The PDK used here is ASAP7 with modified .lib files: the timing, capacitance and power values were changed, while the .lef, .gds and wire RC files are unchanged. All results below are for the modified .lib, and differ from what the original PDK gives.

`src/rtl/cp0_pkg.sv`:
```
// CP0 shared definitions: register numbers, field positions, PRId and handler address.
package cp0_pkg;

  localparam logic [4:0] RegSr    = 5'd12;
  localparam logic [4:0] RegCause = 5'd13;
  localparam logic [4:0] RegEpc   = 5'd14;
  localparam logic [4:0] RegPrid  = 5'd15;

  localparam int unsigned SrImLo     = 10;
  localparam int unsigned SrExl      = 1;
  localparam int unsigned SrIe       = 0;
  localparam int unsigned CauseBd    = 31;
  localparam int unsigned CauseIpLo  = 10;
  localparam int unsigned CauseExcLo = 2;

  localparam logic [31:0] PridValue   = 32'h2019_1119;
  localparam logic [31:0] HandlerAddr = 32'h0000_4180;

  function automatic logic [31:0] pack_sr(logic [5:0] im, logic exl, logic ie);
    logic [31:0] w;
    w = '0;
    w[SrImLo +: 6] = im;
    w[SrExl]       = exl;
    w[SrIe]        = ie;
    return w;
  endfunction

  function automatic logic [31:0] pack_cause(logic bd, logic [5:0] ip, logic [4:0] exc);
    logic [31:0] w;
    w = '0;
    w[CauseBd]         = bd;
    w[CauseIpLo +: 6]  = ip;
    w[CauseExcLo +: 5] = exc;
    return w;
  endfunction

endpackage

```
`src/rtl/cp0_if.sv`:
```
// Pipeline-to-CP0 signal bundle; master is the pipeline, slave is CP0.
interface cp0_if;
  logic [4:0]  A1;
  logic [4:0]  A2;
  logic [31:0] DIn;
  logic        We;
  logic [31:0] PC;
  logic        BD;
  logic        ExcReq;
  logic [4:0]  ExcCode;
  logic [5:0]  HWInt;
  logic        EXLClr;
  logic        IntReq;
  logic [31:0] EPC;
  logic [31:0] DOut;

  modport master (
    output A1, A2, DIn, We, PC, BD, ExcReq, ExcCode, HWInt, EXLClr,
    input  IntReq, EPC, DOut
  );

  modport slave (
    input  A1, A2, DIn, We, PC, BD, ExcReq, ExcCode, HWInt, EXLClr,
    output IntReq, EPC, DOut
  );
endinterface

```
`src/rtl/cp0_int_arb.sv`:
```
// Interrupt/exception arbiter: pending interrupt, request and selected exception code.
module cp0_int_arb (
  input  logic [5:0] hw_int,
  input  logic [5:0] im,
  input  logic       ie,
  input  logic       exl,
  input  logic       exc_req,
  input  logic [4:0] exc_code,
  output logic       int_pend,
  output logic       int_req,
  output logic [4:0] exc_code_sel
);

  always_comb begin
    int_pend     = (|(hw_int & im)) & ie;
    int_req      = (int_pend | exc_req) & ~exl;
    // Interrupts take priority and report code 0.
    exc_code_sel = int_pend ? 5'd0 : exc_code;
  end

endmodule

```
`src/rtl/cp0.sv`:
```
// Coprocessor 0: SR, Cause, EPC, PRId and exception entry/return.
// Optional feature: define CP0_BD_EN to record delay-slot state in Cause.BD and rewind EPC.
module cp0
  import cp0_pkg::*;
(
  input logic    clk,
  input logic    reset,
  cp0_if.slave   bus
);

  logic [5:0]  im_q, im_d;
  logic        exl_q, exl_d;
  logic        ie_q, ie_d;
  logic        bd_q, bd_d;
  logic [5:0]  ip_q, ip_d;
  logic [4:0]  exc_code_q, exc_code_d;
  logic [31:0] epc_q, epc_d;

  logic        int_pend;
  logic        int_req;
  logic [4:0]  exc_code_sel;
  logic [31:0] pc_aligned;

  cp0_int_arb u_int_arb (
    .hw_int       (bus.HWInt),
    .im           (im_q),
    .ie           (ie_q),
    .exl          (exl_q),
    .exc_req      (bus.ExcReq),
    .exc_code     (bus.ExcCode),
    .int_pend     (int_pend),
    .int_req      (int_req),
    .exc_code_sel (exc_code_sel)
  );

  assign pc_aligned = bus.PC & 32'hFFFF_FFFC;

  always_comb begin
    im_d       = im_q;
    exl_d      = exl_q;
    ie_d       = ie_q;
    bd_d       = bd_q;
    ip_d       = bus.HWInt;
    exc_code_d = exc_code_q;
    epc_d      = epc_q;

    if (int_req) begin
      exl_d      = 1'b1;
      exc_code_d = exc_code_sel;
`ifdef CP0_BD_EN
      bd_d       = bus.BD;
      epc_d      = bus.BD ? (pc_aligned - 32'd4) : pc_aligned;
`else
      // BD is ignored in this build; Cause.BD stays 0.
      bd_d       = bus.BD & 1'b0;
      epc_d      = pc_aligned;
`endif
    end else if (bus.We) begin
      case (bus.A2)
        RegSr: begin
          im_d  = bus.DIn[SrImLo +: 6];
          exl_d = bus.DIn[SrExl];
          ie_d  = bus.DIn[SrIe];
        end
        RegEpc:  epc_d = bus.DIn;
        default: ;
      endcase
    end

    // Entry wins over eret; otherwise eret overrides an mtc0 EXL write.
    if (bus.EXLClr && !int_req) begin
      exl_d = 1'b0;
    end
  end

  always_ff @(posedge clk or posedge reset) begin
    if (reset) begin
      im_q       <= '0;
      exl_q      <= 1'b0;
      ie_q       <= 1'b0;
      bd_q       <= 1'b0;
      ip_q       <= '0;
      exc_code_q <= '0;
      epc_q      <= '0;
    end else begin
      im_q       <= im_d;
      exl_q      <= exl_d;
      ie_q       <= ie_d;
      bd_q       <= bd_d;
      ip_q       <= ip_d;
      exc_code_q <= exc_code_d;
      epc_q      <= epc_d;
    end
  end

  always_comb begin
    case (bus.A1)
      RegSr:    bus.DOut = pack_sr(im_q, exl_q, ie_q);
      RegCause: bus.DOut = pack_cause(bd_q, ip_q, exc_code_q);
      RegEpc:   bus.DOut = epc_q;
      RegPrid:  bus.DOut = PridValue;
      default:  bus.DOut = '0;
    endcase
  end

  assign bus.IntReq = int_req;
  assign bus.EPC    = epc_q;

endmodule

```
`src/flat_wrapper.sv`:
```
// flat-port wrapper written by rule: the top's interface ports become plain ports
module cp0_flat import cp0_pkg::*;
  (clk, reset, bus_A1, bus_A2, bus_DIn, bus_We, bus_PC, bus_BD, bus_ExcReq, bus_ExcCode, bus_HWInt, bus_EXLClr, bus_IntReq, bus_EPC, bus_DOut);
  cp0_if bus_i ();
  input logic clk;
  input logic reset;
  input wire logic [$bits(bus_i.A1)-1:0] bus_A1;
  input wire logic [$bits(bus_i.A2)-1:0] bus_A2;
  input wire logic [$bits(bus_i.DIn)-1:0] bus_DIn;
  input wire logic [$bits(bus_i.We)-1:0] bus_We;
  input wire logic [$bits(bus_i.PC)-1:0] bus_PC;
  input wire logic [$bits(bus_i.BD)-1:0] bus_BD;
  input wire logic [$bits(bus_i.ExcReq)-1:0] bus_ExcReq;
  input wire logic [$bits(bus_i.ExcCode)-1:0] bus_ExcCode;
  input wire logic [$bits(bus_i.HWInt)-1:0] bus_HWInt;
  input wire logic [$bits(bus_i.EXLClr)-1:0] bus_EXLClr;
  output wire logic [$bits(bus_i.IntReq)-1:0] bus_IntReq;
  output wire logic [$bits(bus_i.EPC)-1:0] bus_EPC;
  output wire logic [$bits(bus_i.DOut)-1:0] bus_DOut;
  assign bus_i.A1 = bus_A1;
  assign bus_i.A2 = bus_A2;
  assign bus_i.DIn = bus_DIn;
  assign bus_i.We = bus_We;
  assign bus_i.PC = bus_PC;
  assign bus_i.BD = bus_BD;
  assign bus_i.ExcReq = bus_ExcReq;
  assign bus_i.ExcCode = bus_ExcCode;
  assign bus_i.HWInt = bus_HWInt;
  assign bus_i.EXLClr = bus_EXLClr;
  assign bus_IntReq = bus_i.IntReq;
  assign bus_EPC = bus_i.EPC;
  assign bus_DOut = bus_i.DOut;
  cp0 u_core (.clk(clk), .reset(reset), .bus(bus_i));
endmodule
```
`config.mk`:
```
export PLATFORM = asap7
export DESIGN_NAME = cp0_flat
export DESIGN_NICKNAME = d
export VERILOG_FILES = /design/src/rtl/cp0_pkg.sv /design/src/rtl/cp0_if.sv /design/src/rtl/cp0_int_arb.sv /design/src/rtl/cp0.sv /design/src/flat_wrapper.sv
export SDC_FILE = /design/constraint.sdc
export NUM_CORES = 1
export LEC_CHECK = 0
export BUFFER_PORTS_ARGS = -buffer_cell BUFx2_ASAP7_75t_R
export CAP_MARGIN = 20
export CELL_PAD_IN_SITES_DETAIL_PLACEMENT = 1
export CELL_PAD_IN_SITES_GLOBAL_PLACEMENT = 1
export CORE_UTILIZATION = 37
export CORNER = TC
export CTS_BUF_LIST = BUFx8_ASAP7_75t_R
export CTS_CLUSTER_DIAMETER = 10
export CTS_CLUSTER_SIZE = 14
export DETAILED_ROUTE_END_ITERATION = 6
export PLACE_DENSITY_LB_ADDON = 0.12
export SYNTH_ARGS = -nofsm -noshare
export SYNTH_HDL_FRONTEND = slang
export SYNTH_SLANG_ARGS = --single-unit
export TC_NLDM_LIB_FILES = /design/modified/asap7sc7p5t_AO_RVT_TT_nldm_211120.lib /design/modified/asap7sc7p5t_INVBUF_RVT_TT_nldm_220122.lib /design/modified/asap7sc7p5t_OA_RVT_TT_nldm_211120.lib /design/modified/asap7sc7p5t_SIMPLE_RVT_TT_nldm_211120.lib /design/modified/asap7sc7p5t_SEQ_RVT_TT_nldm_220123.lib
export TNS_END_PERCENT = 20
```
`constraint.sdc`:
```
# times in ps, capacitances in fF
create_clock -name clk -period 390 [get_ports clk]
set_input_delay 19.5 -clock clk [delete_from_list [all_inputs] [get_ports clk]]
set_output_delay 19.5 -clock clk [all_outputs]
set_load 0.5 [all_outputs]
```
`asap7_excerpts/config.mk`:
```
# From asap7/config.mk (excerpt)
# The design's config.mk overrides what is set with ?=.
export DONT_USE_CELLS          = *x1p*_ASAP7* *xp*_ASAP7*
export DONT_USE_CELLS          += SDF* ICG*
export PLACE_DENSITY ?= 0.60
export MIN_ROUTING_LAYER       ?= M2
export MIN_CLK_ROUTING_LAYER   ?= M4
export MAX_ROUTING_LAYER       ?= M7
```
`asap7_excerpts/tech.lef`:
```
# From asap7/lef/asap7_tech_1x_201209.lef (excerpt)
LAYER M1
  TYPE ROUTING ;
  DIRECTION VERTICAL ;
  PITCH 0.036 ;
  WIDTH 0.018 ;
END M1
LAYER M2
  TYPE ROUTING ;
  DIRECTION HORIZONTAL ;
  WIDTH 0.018 ;
  PITCH 0.045 0.036 ;
END M2
LAYER M3
  TYPE ROUTING ;
  DIRECTION VERTICAL ;
  PITCH 0.036 ;
  WIDTH 0.018 ;
END M3
LAYER M4
  TYPE ROUTING ;
  DIRECTION HORIZONTAL ;
  PITCH 0.048 ;
  WIDTH 0.024 ;
END M4
LAYER M5
  TYPE ROUTING ;
  DIRECTION VERTICAL ;
  PITCH 0.048 ;
  WIDTH 0.024 ;
END M5
LAYER M6
  TYPE ROUTING ;
  DIRECTION HORIZONTAL ;
  PITCH 0.064 ;
  WIDTH 0.032 ;
END M6
LAYER M7
  TYPE ROUTING ;
  DIRECTION VERTICAL ;
  PITCH 0.064 ;
  WIDTH 0.032 ;
  TYPE ROUTING ;
  DIRECTION VERTICAL ;
END M7
# From asap7/lef/asap7sc7p5t_28_R_1x_220121a.lef (excerpt)
SITE asap7sc7p5t
  CLASS CORE ;
  SIZE 0.054 BY 0.270 ;
END asap7sc7p5t
```
`asap7_excerpts/setRC.tcl`:
```
# From asap7/setRC.tcl (excerpt)
# Resistance in kohm and capacitance in fF, per um of wire. Final timing uses extracted values instead.
set_layer_rc -layer M2 -resistance 4.62311E-02 -capacitance 1.84542E-01
set_layer_rc -layer M3 -resistance 3.63251E-02 -capacitance 1.53955E-01
set_layer_rc -layer M4 -resistance 2.03083E-02 -capacitance 1.89434E-01
set_layer_rc -layer M5 -resistance 1.93005E-02 -capacitance 1.71593E-01
set_layer_rc -layer M6 -resistance 1.18619E-02 -capacitance 1.76146E-01
set_layer_rc -layer M7 -resistance 1.25311E-02 -capacitance 1.47030E-01
set_wire_rc -signal -resistance 3.23151E-02 -capacitance 1.73323E-01
set_wire_rc -clock -resistance 5.13971E-02 -capacitance 1.44549E-01
```
`asap7_excerpts/modified/cells.lib`:
```
/* modified .lib (not the original values) */
/* Excerpt of the modified library that the flow read. It holds, for a selection of cell families,
   the type with the most total area after synthesis of the first run. It also covers part of the
   worst setup path after layout of the first run. Some of that path's arcs have their delay table,
   with only the index points near the path's slews and loads. Where several tables fit an arc's
   edges, the slowest sets its delay; tables that set no delay on this path are left out. Further
   tables are examples, with their first few index points only. Units and nominal conditions, the
   same in each file, are given once. Everything else is left out. */
/* /design/modified/asap7sc7p5t_AO_RVT_TT_nldm_211120.lib (modified) */
library (asap7sc7p5t_AO_RVT_TT_nldm_211120) {
  delay_model : table_lookup;
  capacitive_load_unit (1,ff);
  leakage_power_unit : "1pW";
  time_unit : "1ps";
  voltage_unit : "1V";
  input_threshold_pct_fall : 50;
  input_threshold_pct_rise : 50;
  nom_voltage : 0.7;
  output_threshold_pct_fall : 50;
  output_threshold_pct_rise : 50;
  slew_lower_threshold_pct_fall : 10;
  slew_lower_threshold_pct_rise : 10;
  slew_upper_threshold_pct_fall : 90;
  slew_upper_threshold_pct_rise : 90;
  lu_table_template (delay_template_7x7_x1) {
    variable_1 : input_net_transition;
    variable_2 : total_output_net_capacitance;
  }
  cell (AO21x1_ASAP7_75t_R) {
    area : 0.08748;
    leakage_power () {
      value : 124.973;
    }
    pin (Y) {
      direction : output;
      function : "(A1 * A2) + (B)";
    }
    pin (A1) {
      direction : input;
      capacitance : 0.472621;
    }
    pin (A2) {
      direction : input;
      capacitance : 0.484517;
    }
    pin (B) {
      direction : input;
      capacitance : 0.485126;
    }
  }
  cell (AO31x2_ASAP7_75t_R) {
    area : 0.23328;
    pin (Y) {
      direction : output;
      function : "(A1 * A2 * A3) + (B)";
      timing () {
        related_pin : "B";
        timing_sense : positive_unate;
        timing_type : combinational;
        when : "(A1 * A2 * !A3)";
        cell_rise (delay_template_7x7_x1) {
          index_1 ("20, 40");
          index_2 ("1.44, 2.88");
          values ( \
            "37.7421, 43.1429", \
            "46.2733, 51.7558" \
          );
        }
      }
    }
    pin (A1) {
      direction : input;
      capacitance : 0.941426;
    }
    pin (A2) {
      direction : input;
      capacitance : 0.876299;
    }
    pin (A3) {
      direction : input;
      capacitance : 0.867553;
    }
    pin (B) {
      direction : input;
      capacitance : 0.775009;
    }
  }
}
/* /design/modified/asap7sc7p5t_INVBUF_RVT_TT_nldm_220122.lib (modified) */
library (asap7sc7p5t_INVBUF_RVT_TT_nldm_211120) {
  lu_table_template (delay_template_7x7_x1) {
    variable_1 : input_net_transition;
    variable_2 : total_output_net_capacitance;
  }
  cell (BUFx2_ASAP7_75t_R) {
    area : 0.0729;
    leakage_power () {
      value : 130.969;
    }
    pin (Y) {
      direction : output;
      function : "A";
      timing () {
        related_pin : "A";
        timing_sense : positive_unate;
        timing_type : combinational;
        cell_fall (delay_template_7x7_x1) {
          index_1 ("40, 80");
          index_2 ("1.44, 2.88");
          values ( \
            "42.6825, 47.1245", \
            "55.2023, 59.988" \
          );
        }
      }
    }
    pin (A) {
      direction : input;
      capacitance : 0.603735;
    }
  }
  cell (BUFx3_ASAP7_75t_R) {
    area : 0.08748;
    pin (Y) {
      direction : output;
      function : "A";
      timing () {
        related_pin : "A";
        timing_sense : positive_unate;
        timing_type : combinational;
        cell_fall (delay_template_7x7_x1) {
          index_1 ("10, 20");
          index_2 ("11.52, 23.04, 46.08");
          values ( \
            "43.7046, 61.608, 96.9594", \
            "48.6113, 66.4981, 101.812" \
          );
        }
      }
    }
    pin (A) {
      direction : input;
      capacitance : 0.711437;
    }
  }
  cell (INVx1_ASAP7_75t_R) {
    area : 0.04374;
    leakage_power () {
      value : 64.4601;
    }
    pin (Y) {
      direction : output;
      function : "!A";
      timing () {
        related_pin : "A";
        timing_sense : negative_unate;
        timing_type : combinational;
        cell_fall (delay_template_7x7_x1) {
          index_1 ("20, 40");
          index_2 ("1.44, 2.88");
          values ( \
            "12.7056, 17.4816", \
            "16.9315, 23.354" \
          );
        }
      }
    }
    pin (A) {
      direction : input;
      capacitance : 0.539337;
    }
  }
}
/* /design/modified/asap7sc7p5t_OA_RVT_TT_nldm_211120.lib (modified) */
library (asap7sc7p5t_OA_RVT_TT_nldm_211120) {
  lu_table_template (delay_template_7x7_x1) {
    variable_1 : input_net_transition;
    variable_2 : total_output_net_capacitance;
  }
  power_lut_template (power_template_7x7_x1) {
    variable_1 : input_transition_time;
    variable_2 : total_output_net_capacitance;
  }
  cell (OA21x2_ASAP7_75t_R) {
    area : 0.10206;
    leakage_power () {
      value : 168.931;
    }
    pin (Y) {
      direction : output;
      function : "(A1 * B) + (A2 * B)";
      internal_power () {
        related_pin : "B";
        when : "(!A1 * A2)";
        rise_power (power_template_7x7_x1) {
          index_1 ("5, 10, 20");
          index_2 ("1.44, 2.88, 5.76");
          values ( \
            "0.169916, 0.178127, 0.186458", \
            "0.166293, 0.174257, 0.182801", \
            "0.1622, 0.165886, 0.175166" \
          );
        }
      }
    }
    pin (A1) {
      direction : input;
      capacitance : 0.682261;
    }
    pin (A2) {
      direction : input;
      capacitance : 0.719416;
    }
    pin (B) {
      direction : input;
      capacitance : 0.704364;
    }
  }
  cell (OAI21x1_ASAP7_75t_R) {
    area : 0.11664;
    pin (Y) {
      direction : output;
      function : "(!A1 * !A2) + (!B)";
      timing () {
        related_pin : "A1";
        timing_sense : negative_unate;
        timing_type : combinational;
        cell_rise (delay_template_7x7_x1) {
          index_1 ("10, 20, 40");
          index_2 ("0.72, 1.44, 2.88");
          values ( \
            "18.1284, 22.5323, 31.2403", \
            "22.9427, 27.5752, 36.3135", \
            "29.8244, 35.9389, 46.3468" \
          );
        }
      }
    }
    pin (A1) {
      direction : input;
      capacitance : 1.36825;
    }
    pin (A2) {
      direction : input;
      capacitance : 1.17157;
    }
    pin (B) {
      direction : input;
      capacitance : 1.53835;
    }
  }
}
/* /design/modified/asap7sc7p5t_SIMPLE_RVT_TT_nldm_211120.lib (modified) */
library (asap7sc7p5t_SIMPLE_RVT_TT_nldm_211120) {
  lu_table_template (delay_template_7x7_x1) {
    variable_1 : input_net_transition;
    variable_2 : total_output_net_capacitance;
  }
  power_lut_template (power_template_7x7_x1) {
    variable_1 : input_transition_time;
    variable_2 : total_output_net_capacitance;
  }
  cell (AND2x2_ASAP7_75t_R) {
    area : 0.08748;
    leakage_power () {
      value : 184.237;
    }
    pin (Y) {
      direction : output;
      function : "(A * B)";
      timing () {
        related_pin : "A";
        timing_sense : positive_unate;
        timing_type : combinational;
        cell_rise (delay_template_7x7_x1) {
          index_1 ("5, 10");
          index_2 ("1.44, 2.88");
          values ( \
            "31.787, 37.6485", \
            "33.7684, 39.6122" \
          );
        }
      }
      internal_power () {
        related_pin : "B";
        rise_power (power_template_7x7_x1) {
          index_1 ("5, 10, 20");
          index_2 ("1.44, 2.88");
          values ( \
            "0.115564, 0.120796", \
            "0.113332, 0.118506", \
            "0.109311, 0.112314" \
          );
        }
      }
    }
    pin (A) {
      direction : input;
      capacitance : 0.478493;
    }
    pin (B) {
      direction : input;
      capacitance : 0.521059;
    }
  }
  cell (NAND2x1_ASAP7_75t_R) {
    area : 0.08748;
    leakage_power () {
      value : 108.57;
    }
    pin (Y) {
      direction : output;
      function : "(!A) + (!B)";
      timing () {
        related_pin : "A";
        timing_sense : negative_unate;
        timing_type : combinational;
        cell_rise (delay_template_7x7_x1) {
          index_1 ("5, 10, 20");
          index_2 ("0.72, 1.44");
          values ( \
            "15.6694, 20.1454", \
            "18.2597, 22.8825", \
            "23.7836, 28.3193" \
          );
        }
      }
    }
    pin (A) {
      direction : input;
      capacitance : 1.11891;
    }
    pin (B) {
      direction : input;
      capacitance : 1.11907;
    }
  }
  cell (NOR2x1_ASAP7_75t_R) {
    area : 0.08748;
    leakage_power () {
      value : 126.377;
    }
    pin (Y) {
      direction : output;
      function : "(!A * !B)";
      timing () {
        related_pin : "A";
        timing_sense : negative_unate;
        timing_type : combinational;
        cell_rise (delay_template_7x7_x1) {
          index_1 ("5, 10");
          index_2 ("0.72, 1.44, 2.88");
          values ( \
            "13.8642, 18.0554, 26.312", \
            "16.1104, 20.3346, 28.6341" \
          );
        }
      }
    }
    pin (A) {
      direction : input;
      capacitance : 1.29175;
    }
    pin (B) {
      direction : input;
      capacitance : 1.31216;
    }
  }
  cell (OR3x1_ASAP7_75t_R) {
    area : 0.08748;
    leakage_power () {
      value : 89.8957;
    }
    pin (Y) {
      direction : output;
      function : "(A) + (B) + (C)";
      timing () {
        related_pin : "A";
        timing_sense : positive_unate;
        timing_type : combinational;
        cell_rise (delay_template_7x7_x1) {
          index_1 ("5, 10, 20");
          index_2 ("0.72, 1.44, 2.88");
          values ( \
            "22.0858, 27.1659, 36.82", \
            "24.8675, 29.9379, 39.6073", \
            "29.64, 34.7227, 44.4027" \
          );
        }
      }
    }
    pin (A) {
      direction : input;
      capacitance : 0.556018;
    }
    pin (B) {
      direction : input;
      capacitance : 0.519878;
    }
    pin (C) {
      direction : input;
      capacitance : 0.520147;
    }
  }
  cell (TIEHIx1_ASAP7_75t_R) {
    area : 0.04374;
    leakage_power () {
      value : 0.84176;
    }
    pin (H) {
      direction : output;
      function : "1";
    }
  }
}
/* /design/modified/asap7sc7p5t_SEQ_RVT_TT_nldm_220123.lib (modified) */
library (asap7sc7p5t_SEQ_RVT_TT_nldm_220123) {
  lu_table_template (delay_template_7x7) {
    variable_1 : input_net_transition;
    variable_2 : total_output_net_capacitance;
  }
  power_lut_template (passive_power_template_7x1) {
    variable_1 : input_transition_time;
  }
  cell (DFFASRHQNx1_ASAP7_75t_R) {
    area : 0.37908;
    leakage_power () {
      value : 300.097;
    }
    pin (QN) {
      direction : output;
      function : "IQN";
      timing () {
        related_pin : "CLK";
        timing_sense : non_unate;
        timing_type : rising_edge;
        cell_rise (delay_template_7x7) {
          index_1 ("10, 20, 40, 80");
          index_2 ("1.44, 2.88");
          values ( \
            "55.8678, 64.0612", \
            "59.1056, 67.2901", \
            "64.4462, 72.6413", \
            "72.0326, 80.2277" \
          );
        }
      }
    }
    pin (CLK) {
      direction : input;
      capacitance : 0.592511;
      internal_power () {
        when : "(!D * !RESETN * !SETN * !QN)";
        rise_power (passive_power_template_7x1) {
          index_1 ("5, 10, 20");
          values ( \
            "0.218951, 0.216569, 0.212567" \
          );
        }
      }
    }
    pin (D) {
      direction : input;
      capacitance : 0.718949;
    }
    pin (RESETN) {
      direction : input;
      capacitance : 0.946931;
    }
    pin (SETN) {
      direction : input;
      capacitance : 1.3817;
    }
    ff (IQN,IQNN) {
      clear : "!SETN";
      clocked_on : "CLK";
      next_state : "!D";
      preset : "!RESETN";
    }
  }
}
```
Results with the modified .lib:
* Use of the excerpt's cells after synthesis of the first run
Instances and area:
- DFFASRHQNx1 | number 51, area 19.333 sq um
- AND2x2 | number 61, area 5.336 sq um
- OA21x2 | number 30, area 3.062 sq um
- INVx1 | number 57, area 2.493 sq um
- OR3x1 | number 27, area 2.362 sq um
- AO21x1 | number 26, area 2.274 sq um
- BUFx2 | number 20, area 1.458 sq um
- NAND2x1 | number 11, area 0.962 sq um
- NOR2x1 | number 3, area 0.262 sq um
- AO31x2 | number 1, area 0.233 sq um
- OAI21x1 | number 2, area 0.233 sq um
- BUFx3 | number 1, area 0.087 sq um
- TIEHIx1 | number 1, area 0.044 sq um
- types not in the excerpt (12) | number 44, area 5.701 sq um
- total | number 335, area 43.842 sq um

* Worst setup path after layout of the first run, arc by arc
Loads are pin plus wire capacitance. Wire resistance can move a delay away from a plain table lookup.
Start of the path: kind reg-to-output, clock arrival at the launching flip-flop 77.7 ps
Arc by arc:
- DFFASRHQNx1 | timing arc CLK to QN, edge in and out rise to rise, wire delay to the input 0.0 ps, slew at the input 32.9 ps, load 2.10 fF, cell delay 66.2 ps
- INVx1 | timing arc A to Y, edge in and out rise to fall, wire delay to the input 0.2 ps, slew at the input 31.4 ps, load 2.72 fF, cell delay 20.0 ps
- OAI21x1 | timing arc A1 to Y, edge in and out fall to rise, wire delay to the input 0.3 ps, slew at the input 24.3 ps, load 0.96 fF, cell delay 26.1 ps
- AO31x2 | timing arc B to Y, edge in and out rise to rise, wire delay to the input 0.1 ps, slew at the input 32.3 ps, load 2.75 fF, cell delay 47.9 ps
- INVx1 | timing arc A to Y, edge in and out rise to fall, wire delay to the input 0.1 ps, slew at the input 26.0 ps, load 1.52 fF, cell delay 14.2 ps
- BUFx3 | timing arc A to Y, edge in and out fall to fall, wire delay to the input 0.1 ps, slew at the input 15.7 ps, load 13.12 fF, cell delay 47.4 ps
- BUFx2 | timing arc A to Y, edge in and out fall to fall, wire delay to the input 3.7 ps, slew at the input 52.3 ps, load 0.68 fF, cell delay 44.1 ps
End of the path: arrival time 348.3 ps, required time 370.5 ps, setup slack 22.2 ps

Results with the modified .lib:
==> results by group, run 1 <==
Timing
  – Final hold vios: 0
  – Relative slew slack: 39.4%
  – Fin crit share: 94.3%
  – Worst-margin pin slew: 194 ps
  – Fmax: between 2 and 3 GHz
  – Layout Skew: 6.91 ps
  – Final Setup Violations: 0
  – Worst setup margin: roughly 22 ps
  – Pins Over Slew Limit: 0
  – Unrepaired setup endpoints after global routing: no
  – Setup TNS: 0 ps
  – Final worst path period need: about 370 ps

CTS
  – Sink Count: 51
  – CTS clk-pin slew, worst paths: 33 ps
  – Post-CTS setup buffer count: 0
  – CTS H-tree depth: 2
  – Root Buffer: BUFx8
  – TritonCTS Buffers: 5
  – Clk Latency, worst-skew pair: 78 ps
  – Max Buffers Root-to-Sink: 2
  – TritonCTS clock tree: done

Worst setup path
  – CP cell instances: INVx1, OAI21x1, AO31x2, INVx1, BUFx3, BUFx2
  – Worst Setup Start Kind: register
  – Crit path max-delay cell type: DFFASRHQNx1
  – Crit Path Max Fanout: 16
  – CP endpoint kind: output port
  – RR Endpoint: u_core.im_q[4]
  – Crit path from: u_core.ie_q
  – R2r setup slk: 33 ps
  – R2R cell count: 6
  – WP data required: 371 ps
  – CP peak stage delay: between 60 and 70 ps
  – Critical path class: reg -> out
  – Worst Path Arrival: 348 ps
  – FF-to-FF Start: u_core.im_q[0]
  – Most Frequent Cell on Critical Path: INVx1

Global routing
  – Vias in the first global route: between 4000 and 5000
  – First-pass GRT wire length: about 2100 microns
  – GRT Total Usage: 9.97%
  – Total grt overflow: 0
  – Largest net degree at the start of global routing: 41

Cells and area
  – Final core utilization: between 50% and 60%
  – N_diodes: 0
  – Area Overhead vs Synth: 48.1%
  – Layout Nets: 688
  – Share of cells above drive strength 1: 58.5%
  – Multi-input combinational cell area: 20.4 sq um
  – Reg area: 19.3 sq um
  – Fill cells: 958

Drt
  – M4 wire length: 123 microns
  – ANT nets after route: 0
  – Routed via count: 4187
  – Routed WL per cell: 1.97 microns
  – DR WL M3: approximately 660 microns
  – Via/cell ratio: just over 6
  – Wl on M2: 468 microns
  – DR iter-0 viols: 59
  – DRT Wirelength: approximately 1300 microns
  – DRC Markers: 0
  – First-pass DRT Iterations: 3

Die
  – Cell Rows: 40
  – Chip Height: between 10 and 15 microns
  – Die width: 12.9 microns
  – # IOs: roughly 160
  – DIE AREA: ~170 sq um
  – Core Box Area: 117 sq um
  – Initial Utilization: 37.4%

Yosys
  – Simple-Gate Fraction of Synth Area: 22.9%
  – Syn_area_per_cell: 0.131 sq um
  – Yosys reg bits: 51
  – Async SR Flop Fraction: between 90% and 100%
  – Sequential element share of the synthesized area: around 44%
  – Compound-Gate Fraction of Synth Area: 23.7%
  – Number of synthesis warnings: 1
  – Xor and xnor area share after synthesis: 0%
  – Adder-Cell Fraction of Synth Area: 0%
  – Most frequently used flop master after synthesis: DFFASRHQNx1
  – Syn Std Cell Area: between 40 and 50 sq um
  – Cell variety after synth: 25
  – Post-Syn Instances: approximately 340
  – Largest family of logic cells by synthesized area: compound AO/OA/AOI/OAI gates

Power
  – Pwr/cell area: 11200 nW/um^2
  – Peak supply drop: approximately 4.2 mV
  – Leak: 53.3 nW
  – Int Power: 0.000445 W
  – Power share of the clock group: ~15%
  – Sequential Power Share: about a third
  – Sw Pwr: between 0.0002 and 0.0003 W
  – Combinational power share: a little over half
  – Switching fraction of total power: between 30% and 40%

Place
  – GPL Wtd Cong: 0.531
  – Pre-CTS WS: 22.4 ps
  – Buffers added on ports: between 150 and 200
  – HPWL after DPL: 955 microns

Min path
  – Hold EP: u_core.ip_q[5]
  – Hold path start: bus_HWInt[5]
  – Worst min-delay path class: in -> reg
  – Hold depth: 3

Outcome
  – Status: complete, no violations

Job
  – MaxCap Viol Count: 0
-- per-layer routing --
metal | global-route usage, % | share of wire [%]
M7 | 0 | 0
M4 | 3.36 | 9.2
M6 | 0 | 0
M3 | 21.2 | 50
M2 | 20.1 | 35
M5 | 4.05 | 6.0
-- cells in the mapped netlist (2+ instances only) --
library cell	number	area, sq um
AND2x2	61	5.34
AND3x1	3	0.262
AND5x1	2	0.233
AO21x1	26	2.27
AO22x1	2	0.262
AOI22x1	2	0.292
BUFx2	20	1.46
DFFASRHQNx1	51	19.3
INVx1	57	2.49
NAND2x1	11	0.962
NOR2x1	3	0.262
OA211x2	14	1.63
OA21x2	30	3.06
OA222x2	5	0.875
OAI21x1	2	0.233
OAI22x1	8	1.17
OR2x2	4	0.350
OR3x1	27	2.36
-- repair_timing --
item                       CTS  global route
resized for setup            0             0
setup endpoints to repair    0             0
hold buffers                62             1
hold endpoints to repair    85             1
-- cells by family (layout without fill, tap and decap cells) --
| logic type | count (synthesis) | after routing |
|---|---|---|
| and+or+nand+nor | 113 | 113 |
| AOI/OAI and AO/OA | 92 | 92 |
| buffers and inverters | 78 | 291 |
| DFF | 51 | 51 |
| other | 1 | 51 |
-- critical path, delay by kind of cell, from the launching register on --
| family | cells | cell delay (ps) |
|---|---|---|
| flip-flops | 1 | 66 |
| buffers and inverters | 4 | 126 |
| AO/OA/AOI/OAI | 2 | 74 |
-- final cells by class --
class                   count  area share, %
well taps                  80           3.59
flip-flops and latches     51           29.8
clock inverters             3          0.471
repair buffers            226           26.1
inverters                  57           3.86
multi-input cells         205           31.5
tie cells                  51           3.44
clock buffers               5           1.35
-- flip-flops by register name (all words and copies together), names as in the netlist --
| register | count |
|---|---|
| u_core.ie_q | 1 |
| u_core.bus.EPC | 32 |
| u_core.ip_q | 6 |
| u_core.exl_q | 1 |
| u_core.im_q | 6 |
| u_core.exc_code_q | 5 |
-- how the worst max path moves through the flow --
stage	to	slack [ps]
after floorplan	u_core.ie_q	44
after global placement	u_core.im_q[3]	25
after detailed placement	u_core.im_q[5]	22
after CTS	bus_IntReq	24
after global routing	bus_IntReq	9
final	bus_IntReq	22
-- power by group through the flow --
stage	Clock [W]	Combinational, W	Sequential, W
floorplan	0	0.000282	0.000235
CTS	0.000106	0.000384	0.000237
finish	0.000106	0.000383	0.000236
global placement	0	0.000368	0.000240
global route	0.000112	0.000405	0.000240
detailed placement	0	0.000373	0.000241
-- layout by cell type, fill, tap and decap left out, types with 2 or more instances in the layout --
cell type,count
AND2x2,61
AND3x1,3
AND5x1,2
AO21x1,26
AO22x1,2
AOI22x1,2
BUFx2,215
BUFx3,6
BUFx6f,5
BUFx8,5
DFFASRHQNx1,51
INVx1,56
INVx6,2
NAND2x1,11
NOR2x1,3
OA211x2,14
OA21x2,30
OA222x2,5
OAI21x1,2
OAI22x1,8
OR2x2,4
OR3x1,27
TIEHIx1,51
-- stage by stage --
stage	hold slack [ps]	total power, W	cells	area [sq um]
2_1_floorplan	9.54	0.000517	385	46.0
3_3_place_gp	36.8	0.000608	607	59.2
3_5_place_dp	37.0	0.000614	607	59.2
4_1_cts	0.220	0.000727	677	64.9
5_1_grt	1.12	0.000757	678	64.9
6_report	2.64	0.000724	678	64.9
No activity file was read; power rests on OpenSTA's default activity.
==> run 2: changes to the inputs <==
CELL_PAD_IN_SITES_DETAIL_PLACEMENT = 0   (was 1)
CORE_UTILIZATION = 34   (was 37)
clock period = 330 ps   (was 390 ps; I/O delays follow)
Results with the modified .lib:
==> run 2 against run 1 <==
  * Setup slack worse by 13 ps
  * Clock skew is 1.2 ps lower
  * Utilization fell by 1.6 points
  * Wire length down 7.2%
  * Total power is 21% higher
  * Critical path type is now reg -> reg
  * Critical endpoint is now u_core.bus.EPC[17]
  * Largest power group unchanged
==> results by group, run 2 (synthesis results as in run 1) <==
Worst setup path
  – Worst Setup Start Kind: register
  – Critical path class: reg -> reg
  – WP data required: 402 ps (+31 ps)
  – Crit path from: u_core.im_q[0]
  – FF-to-FF Start: u_core.im_q[0]
  – Crit Path Max Fanout: 11 (-5)
  – CP endpoint kind: register
  – Worst Path Arrival: 392 ps (+44 ps)

CTS
  – Sink Count: 51 (unchanged)
  – TritonCTS clock tree: done
  – Root Buffer: BUFx8
  – TritonCTS Buffers: 5 (unchanged)
  – Max Buffers Root-to-Sink: 2 (unchanged)
  – CTS H-tree depth: 2 (unchanged)
  – CTS clk-pin slew, worst paths: 32 ps (about the same)
  – Clk Latency, worst-skew pair: 77 ps (about the same)

Die
  – Core Box Area: 125 sq um (+6.6%)
  – Die width: 13.4 microns (+3.6%)
  – Chip Height: 13.4 microns (+3.6%)
  – # IOs: 156 (unchanged)
  – Cell Rows: 41 (+2.5%)
  – Initial Utilization: 35.1% (-2.3 points)
  – DIE AREA: 178 sq um (+7.4%)

Drt
  – First-pass DRT Iterations: 4 (+1)
  – DR iter-0 viols: 52 (-12%)
  – Routed WL per cell: 1.78 microns (-9.7%)
  – Via/cell ratio: 5.90 (-4.4%)
  – M4 wire length: 103 microns (-16%)
  – ANT nets after route: 0 (unchanged)
  – Wl on M2: 463 microns (-1.1%)
  – Routed via count: 4113 (-1.8%)
  – DRC Markers: 0 (unchanged)
  – DR WL M3: 575 microns (-13%)
  – DRT Wirelength: 1240 microns (-7.2%)

Place
  – DP Area: 60.3 sq um (+1.9%)
  – GPL Wtd Cong: 0.523 (-1.5%)
  – DP Cell Count: 617 (+1.6%)
  – Buffers added on ports: 152 (unchanged)
  – HPWL after DPL: 924 microns (-3.2%)

Min path
  – Worst min-delay path class: in -> reg
  – Hold path start: bus_HWInt[5]

Cells and area
  – Fill cells: 727 (-24%)
  – Max FFs per register: 32 (unchanged)
  – Share of cells above drive strength 1: 60.2% (+1.6 points)
  – Design area: 67.2 sq um (+3.5%)
  – Final std cells w/o fill: 697 (+2.8%)
  – N_diodes: 0 (unchanged)
  – Commonest non-fill, non-tap cell in the layout: BUFx2
  – Most frequent cells in the layout: BUFx2, AND2x2, INVx1
  – Area Overhead vs Synth: 53.3%
  – Layout Nets: 705 (+2.5%)

Global routing
  – Largest net degree at the start of global routing: 41 (unchanged)
  – Total grt overflow: 0 (unchanged)
  – Vias in the first global route: 4038 (-6.5%)
  – First-pass GRT wire length: 1920 microns (-8.8%)
  – GRT Total Usage: 8.45% (-1.5 points)

Power
  – Peak supply drop: 6.86 mV (+64%)
  – Pwr/cell area: 13100 nW/um^2 (+17%)
  – Leak: 56.6 nW (+6.2%)

Timing
  – Relative slew slack: 61.5% (+22 points)
  – Worst-margin pin slew: 123 ps (-70.7 ps)
  – Final Setup Violations: 0 (unchanged)
  – Layout Skew: 5.67 ps (-1.24 ps)
  – Final worst path period need: 321 ps
  – Final hold vios: 0 (unchanged)
  – Unrepaired setup endpoints after global routing: yes
  – Fin crit share: 97.1%
  – Fmax: a little over 3 GHz
  – Pins Over Slew Limit: 0 (unchanged)

Job
  – MaxCap Viol Count: 0 (unchanged)

Outcome
  – Status: complete, no violations
## run 2: cell type report
class	count	area (sq um)	area share, %
Tap cell	82	2.39	3.56
Tie cell	51	2.23	3.32
Sequential cell	51	19.3	28.8
Clock inverter	3	0.554	0.824
Timing Repair Buffer	243	18.8	28.0
Clock buffer	5	0.875	1.30
Multi-Input combinational cell	205	20.5	30.5
Inverter	57	2.54	3.77
## run 2: layer usage
metal | vias up | global-route usage, % | part of all wire [%]
M1 | 1610 | - | -
M2 | 2157 | 18.0 | 37
M3 | 253 | 16.6 | 46
M4 | 93 | 2.62 | 8.3
M5 | 0 | 4.41 | 7.7
M6 | 0 | 0 | 0
M7 | - | 0 | 0
## run 2: through the flow
step                utilization, %  setup slack (ps)  setup TNS [ps]  hold WS, ps  power [W]
CTS                           53.5             0.668               0        0.250   0.000880
global route                  53.8             -1.55           -1.55        0.653   0.000917
detailed placement            48.2             -29.7            -637         33.3   0.000732
finish                        53.8              9.45               0         2.30   0.000879
floorplan                        -             -10.8            -216         6.54   0.000612
global placement              48.2             -26.6            -601         33.5   0.000729
## run 2: power by group
part	switching (W)	total [W]	internal [W]
Clock	0.0000827	0.000131	0.0000484
Combinational	0.000206	0.000469	0.000263
Sequential	0.0000460	0.000279	0.000233
Total	0.000335	0.000879	0.000544
## run 2: worst paths after layout
| check | endpoint | cells after the start | slack (ps) |
|---|---|---|---|
| worst max-delay path | u_core.bus.EPC[17] | 7 | 9 |
| worst min-delay path | u_core.ip_q[5] | 3 | 2 |
| worst max register to register | u_core.bus.EPC[17] | 7 | 9 |
| worst min register to register | u_core.im_q[0] | 3 | 105 |
| max in group asynchronous | u_core.bus.EPC[14] | 5 | 193 |
| min in group asynchronous | u_core.bus.EPC[29] | 4 | 18 |
## run 2: critical path, stage by stage (launching register included)
cell and delay, ps:
DFFASRHQNx1 68, INVx2 14, AOI221x1 27, AO31x2 37, BUFx4f 35, BUFx6f 36
OA211x2 63, AO21x1 34
## run 2: what timing repair did
item,in CTS,in global routing
setup buffers,1,2
hold buffers,68,1
hold endpoints to repair,70,1
gates resized for setup,5,1
endpoints found under the setup margin,2,4
pin swaps,3,0
==> run 3: changes to the inputs <==
BUFFER_PORTS_ARGS = not set   (was -buffer_cell BUFx2_ASAP7_75t_R)
CORE_UTILIZATION = 40   (was 34)
DONT_BUFFER_PORTS = 1   (was not set)
Results with the modified .lib:
==> run 3 against run 2 <==
  * The flow now finishes with violations (hold timing)
  * Sequential cell count stayed put
  * Utilization is 1.2 points higher
  * Sequential power hardly changed
  * Global-route usage is 0.88 points higher
  * Hold slack worse by 2.5 ps
  * Largest cell class unchanged
  * Critical endpoint is now u_core.im_q[3]
  * First-iteration DRC count is 85% higher
  * Clock power is 11% lower
==> results by group, run 3 (synthesis results as in run 1) <==
Drt
  – First-pass DRT Iterations: 4 (unchanged)
  – DR iter-0 viols: 96 (+85%)
  – Routed WL per cell: 2.09 microns (+18%)
  – ANT nets after route: 0 (unchanged)
  – Routed via count: 3834 (-6.8%)
  – DRC Markers: 0 (unchanged)
  – DRT Wirelength: 1230 microns (-0.73%)
  – Via/cell ratio: 6.52 (+10%)

Cells and area
  – Most frequent cells in the layout: BUFx2, AND2x2, INVx1
  – Final core utilization: 55.0% (+1.2 points)
  – Layout Nets: 602 (-15%)
  – N_diodes: 0 (unchanged)
  – Area Overhead vs Synth: 34.1%
  – Share of cells above drive strength 1: 52.0% (-8.2 points)
  – Commonest non-fill, non-tap cell in the layout: BUFx2
  – Max FFs per register: 32 (unchanged)

Worst setup path
  – Worst Path Arrival: 378 ps (-14 ps)
  – Worst Setup Start Kind: register
  – Critical path class: reg -> reg
  – FF-to-FF Start: u_core.im_q[0]
  – CP endpoint kind: register
  – Crit path from: u_core.im_q[0]
  – Crit Path Max Fanout: 8 (-3)
  – WP data required: 388 ps (-13 ps)

Global routing
  – First-pass GRT wire length: 1810 microns (-5.7%)
  – Largest net degree at the start of global routing: 41 (unchanged)
  – GRT Total Usage: 9.32% (+0.88 points)
  – Vias in the first global route: 3657 (-9.4%)
  – Total grt overflow: 0 (unchanged)

Timing
  – Layout Skew: 6.30 ps (+0.629 ps)
  – Relative slew slack: 47.1% (-14 points)
  – Unrepaired setup endpoints after global routing: yes
  – Fin crit share: 96.8% (-0.32 points)
  – WHS: -0.188 ps (-2.49 ps)
  – Final worst path period need: 320 ps (-1.04 ps)
  – Pins Over Slew Limit: 0 (unchanged)
  – Final Setup Violations: 0 (unchanged)
  – Fmax: 3.13 GHz (+0.33%)
  – Final hold vios: 1 (+1)
  – Worst-margin pin slew: 169 ps (+46.1 ps)

CTS
  – Max Buffers Root-to-Sink: 2 (unchanged)
  – TritonCTS clock tree: done
  – Root Buffer: BUFx8
  – CTS clk-pin slew, worst paths: 31 ps (about the same)
  – CTS H-tree depth: 2 (unchanged)
  – Sink Count: 51 (unchanged)
  – TritonCTS Buffers: 5 (unchanged)
  – Clk Latency, worst-skew pair: 76 ps (about the same)

Power
  – Leak: 46.4 nW (-18%)
  – Tot Pwr: 0.000813 W (-7.6%)
  – Pwr/cell area: 13800 nW/um^2 (+5.7%)
  – Peak supply drop: 4.76 mV (-31%)

Place
  – GPL Wtd Cong: 0.559 (+6.7%)
  – Buffers added on ports: 0 (-100%)
  – HPWL after DPL: 845 microns (-8.6%)

Job
  – MaxCap Viol Count: 0 (unchanged)

Die
  – # IOs: 156 (unchanged)
  – Initial Utilization: 41.0% (+5.9 points)
  – Cell Rows: 38 (-7.3%)
  – Core Box Area: 107 sq um (-14%)
  – DIE AREA: 155 sq um (-13%)
  – Die width: 12.5 microns (-6.6%)
  – Chip Height: 12.5 microns (-6.6%)

Outcome
  – Status: finished with violations
  – Failing checks: hold timing

Min path
  – Worst min-delay path class: in -> reg
  – Hold path start: bus_PC[12]
[run 3: cell types whose count changed in the layout (fill, tap and decap cells not counted), sizes merged]
cell	previous run	this run
INV	59	60
BUF	248	145
CKINVDC	1	0
[run 3: final timing paths]
| path | cells past startpoint | end | slack [ps] |
|---|---|---|---|
| worst max-delay path | 6 | u_core.im_q[3] | 10 |
| worst min-delay path | 3 | u_core.bus.EPC[12] | -0.2 |
| worst max register to register | 6 | u_core.im_q[3] | 10 |
| worst min register to register | 3 | u_core.im_q[0] | 106 |
| max in group asynchronous | 4 | u_core.exc_code_q[2] | 261 |
| min in group asynchronous | 4 | u_core.exl_q | 13 |
[run 3: report_power, final]
group          switching, W  internal, W  total, W
Clock             0.0000730    0.0000441  0.000117
Sequential        0.0000462     0.000234  0.000280
Combinational      0.000192     0.000224  0.000416
Total              0.000311     0.000502  0.000813
[run 3: layer usage]
layer / vias up / wire, microns / share of wire (%) / track usage, %
M2: 2012 / 397 / 32 / 18.2
M3: 324 / 580 / 47 / 19.6
M5: 0 / 90 / 7.3 / 3.65
M7: - / 0 / 0 / 0
M1: 1404 / - / - / -
M4: 94 / 161 / 13 / 4.19
M6: 0 / 0 / 0 / 0
[run 3: area by class of cell]
type	count	area (sq um)
fill	588	48.1
timing repair buffer	140	10.9
clock inverter	3	0.233
clock buffer	5	0.875
inverter	57	2.52
tap	76	2.22
multi-input combinational	205	20.5
sequential	51	19.3
tie	51	2.23
[run 3: worst max-delay path, cell delays in order (launching register included)]
cell         delay [ps]
DFFASRHQNx1          64
INVx1                18
AOI221x1             31
AO31x2               46
BUFx6f               38
NAND2x2              42
OA21x2               61
[run 3: timing repair]
action	4_1_cts	5_1_grt
gates resized for setup	0	5
hold endpoints to repair	69	21
setup endpoints to repair	0	20
hold buffers	101	22
setup buffers	0	1
[run 3: stage by stage]
step                      setup TNS, ps  area [sq um]  setup slack, ps  instances  hold WS [ps]
after floorplan                    -216          46.1            -10.8        385          6.54
after global placement                0          48.3             3.96        453          6.73
after detailed placement              0          48.3             2.40        453          6.75
after CTS                             0          56.8             6.47        562         -17.5
after global routing             -0.215          58.8           -0.215        588          1.53
final                                 0          58.8             10.5        588        -0.188
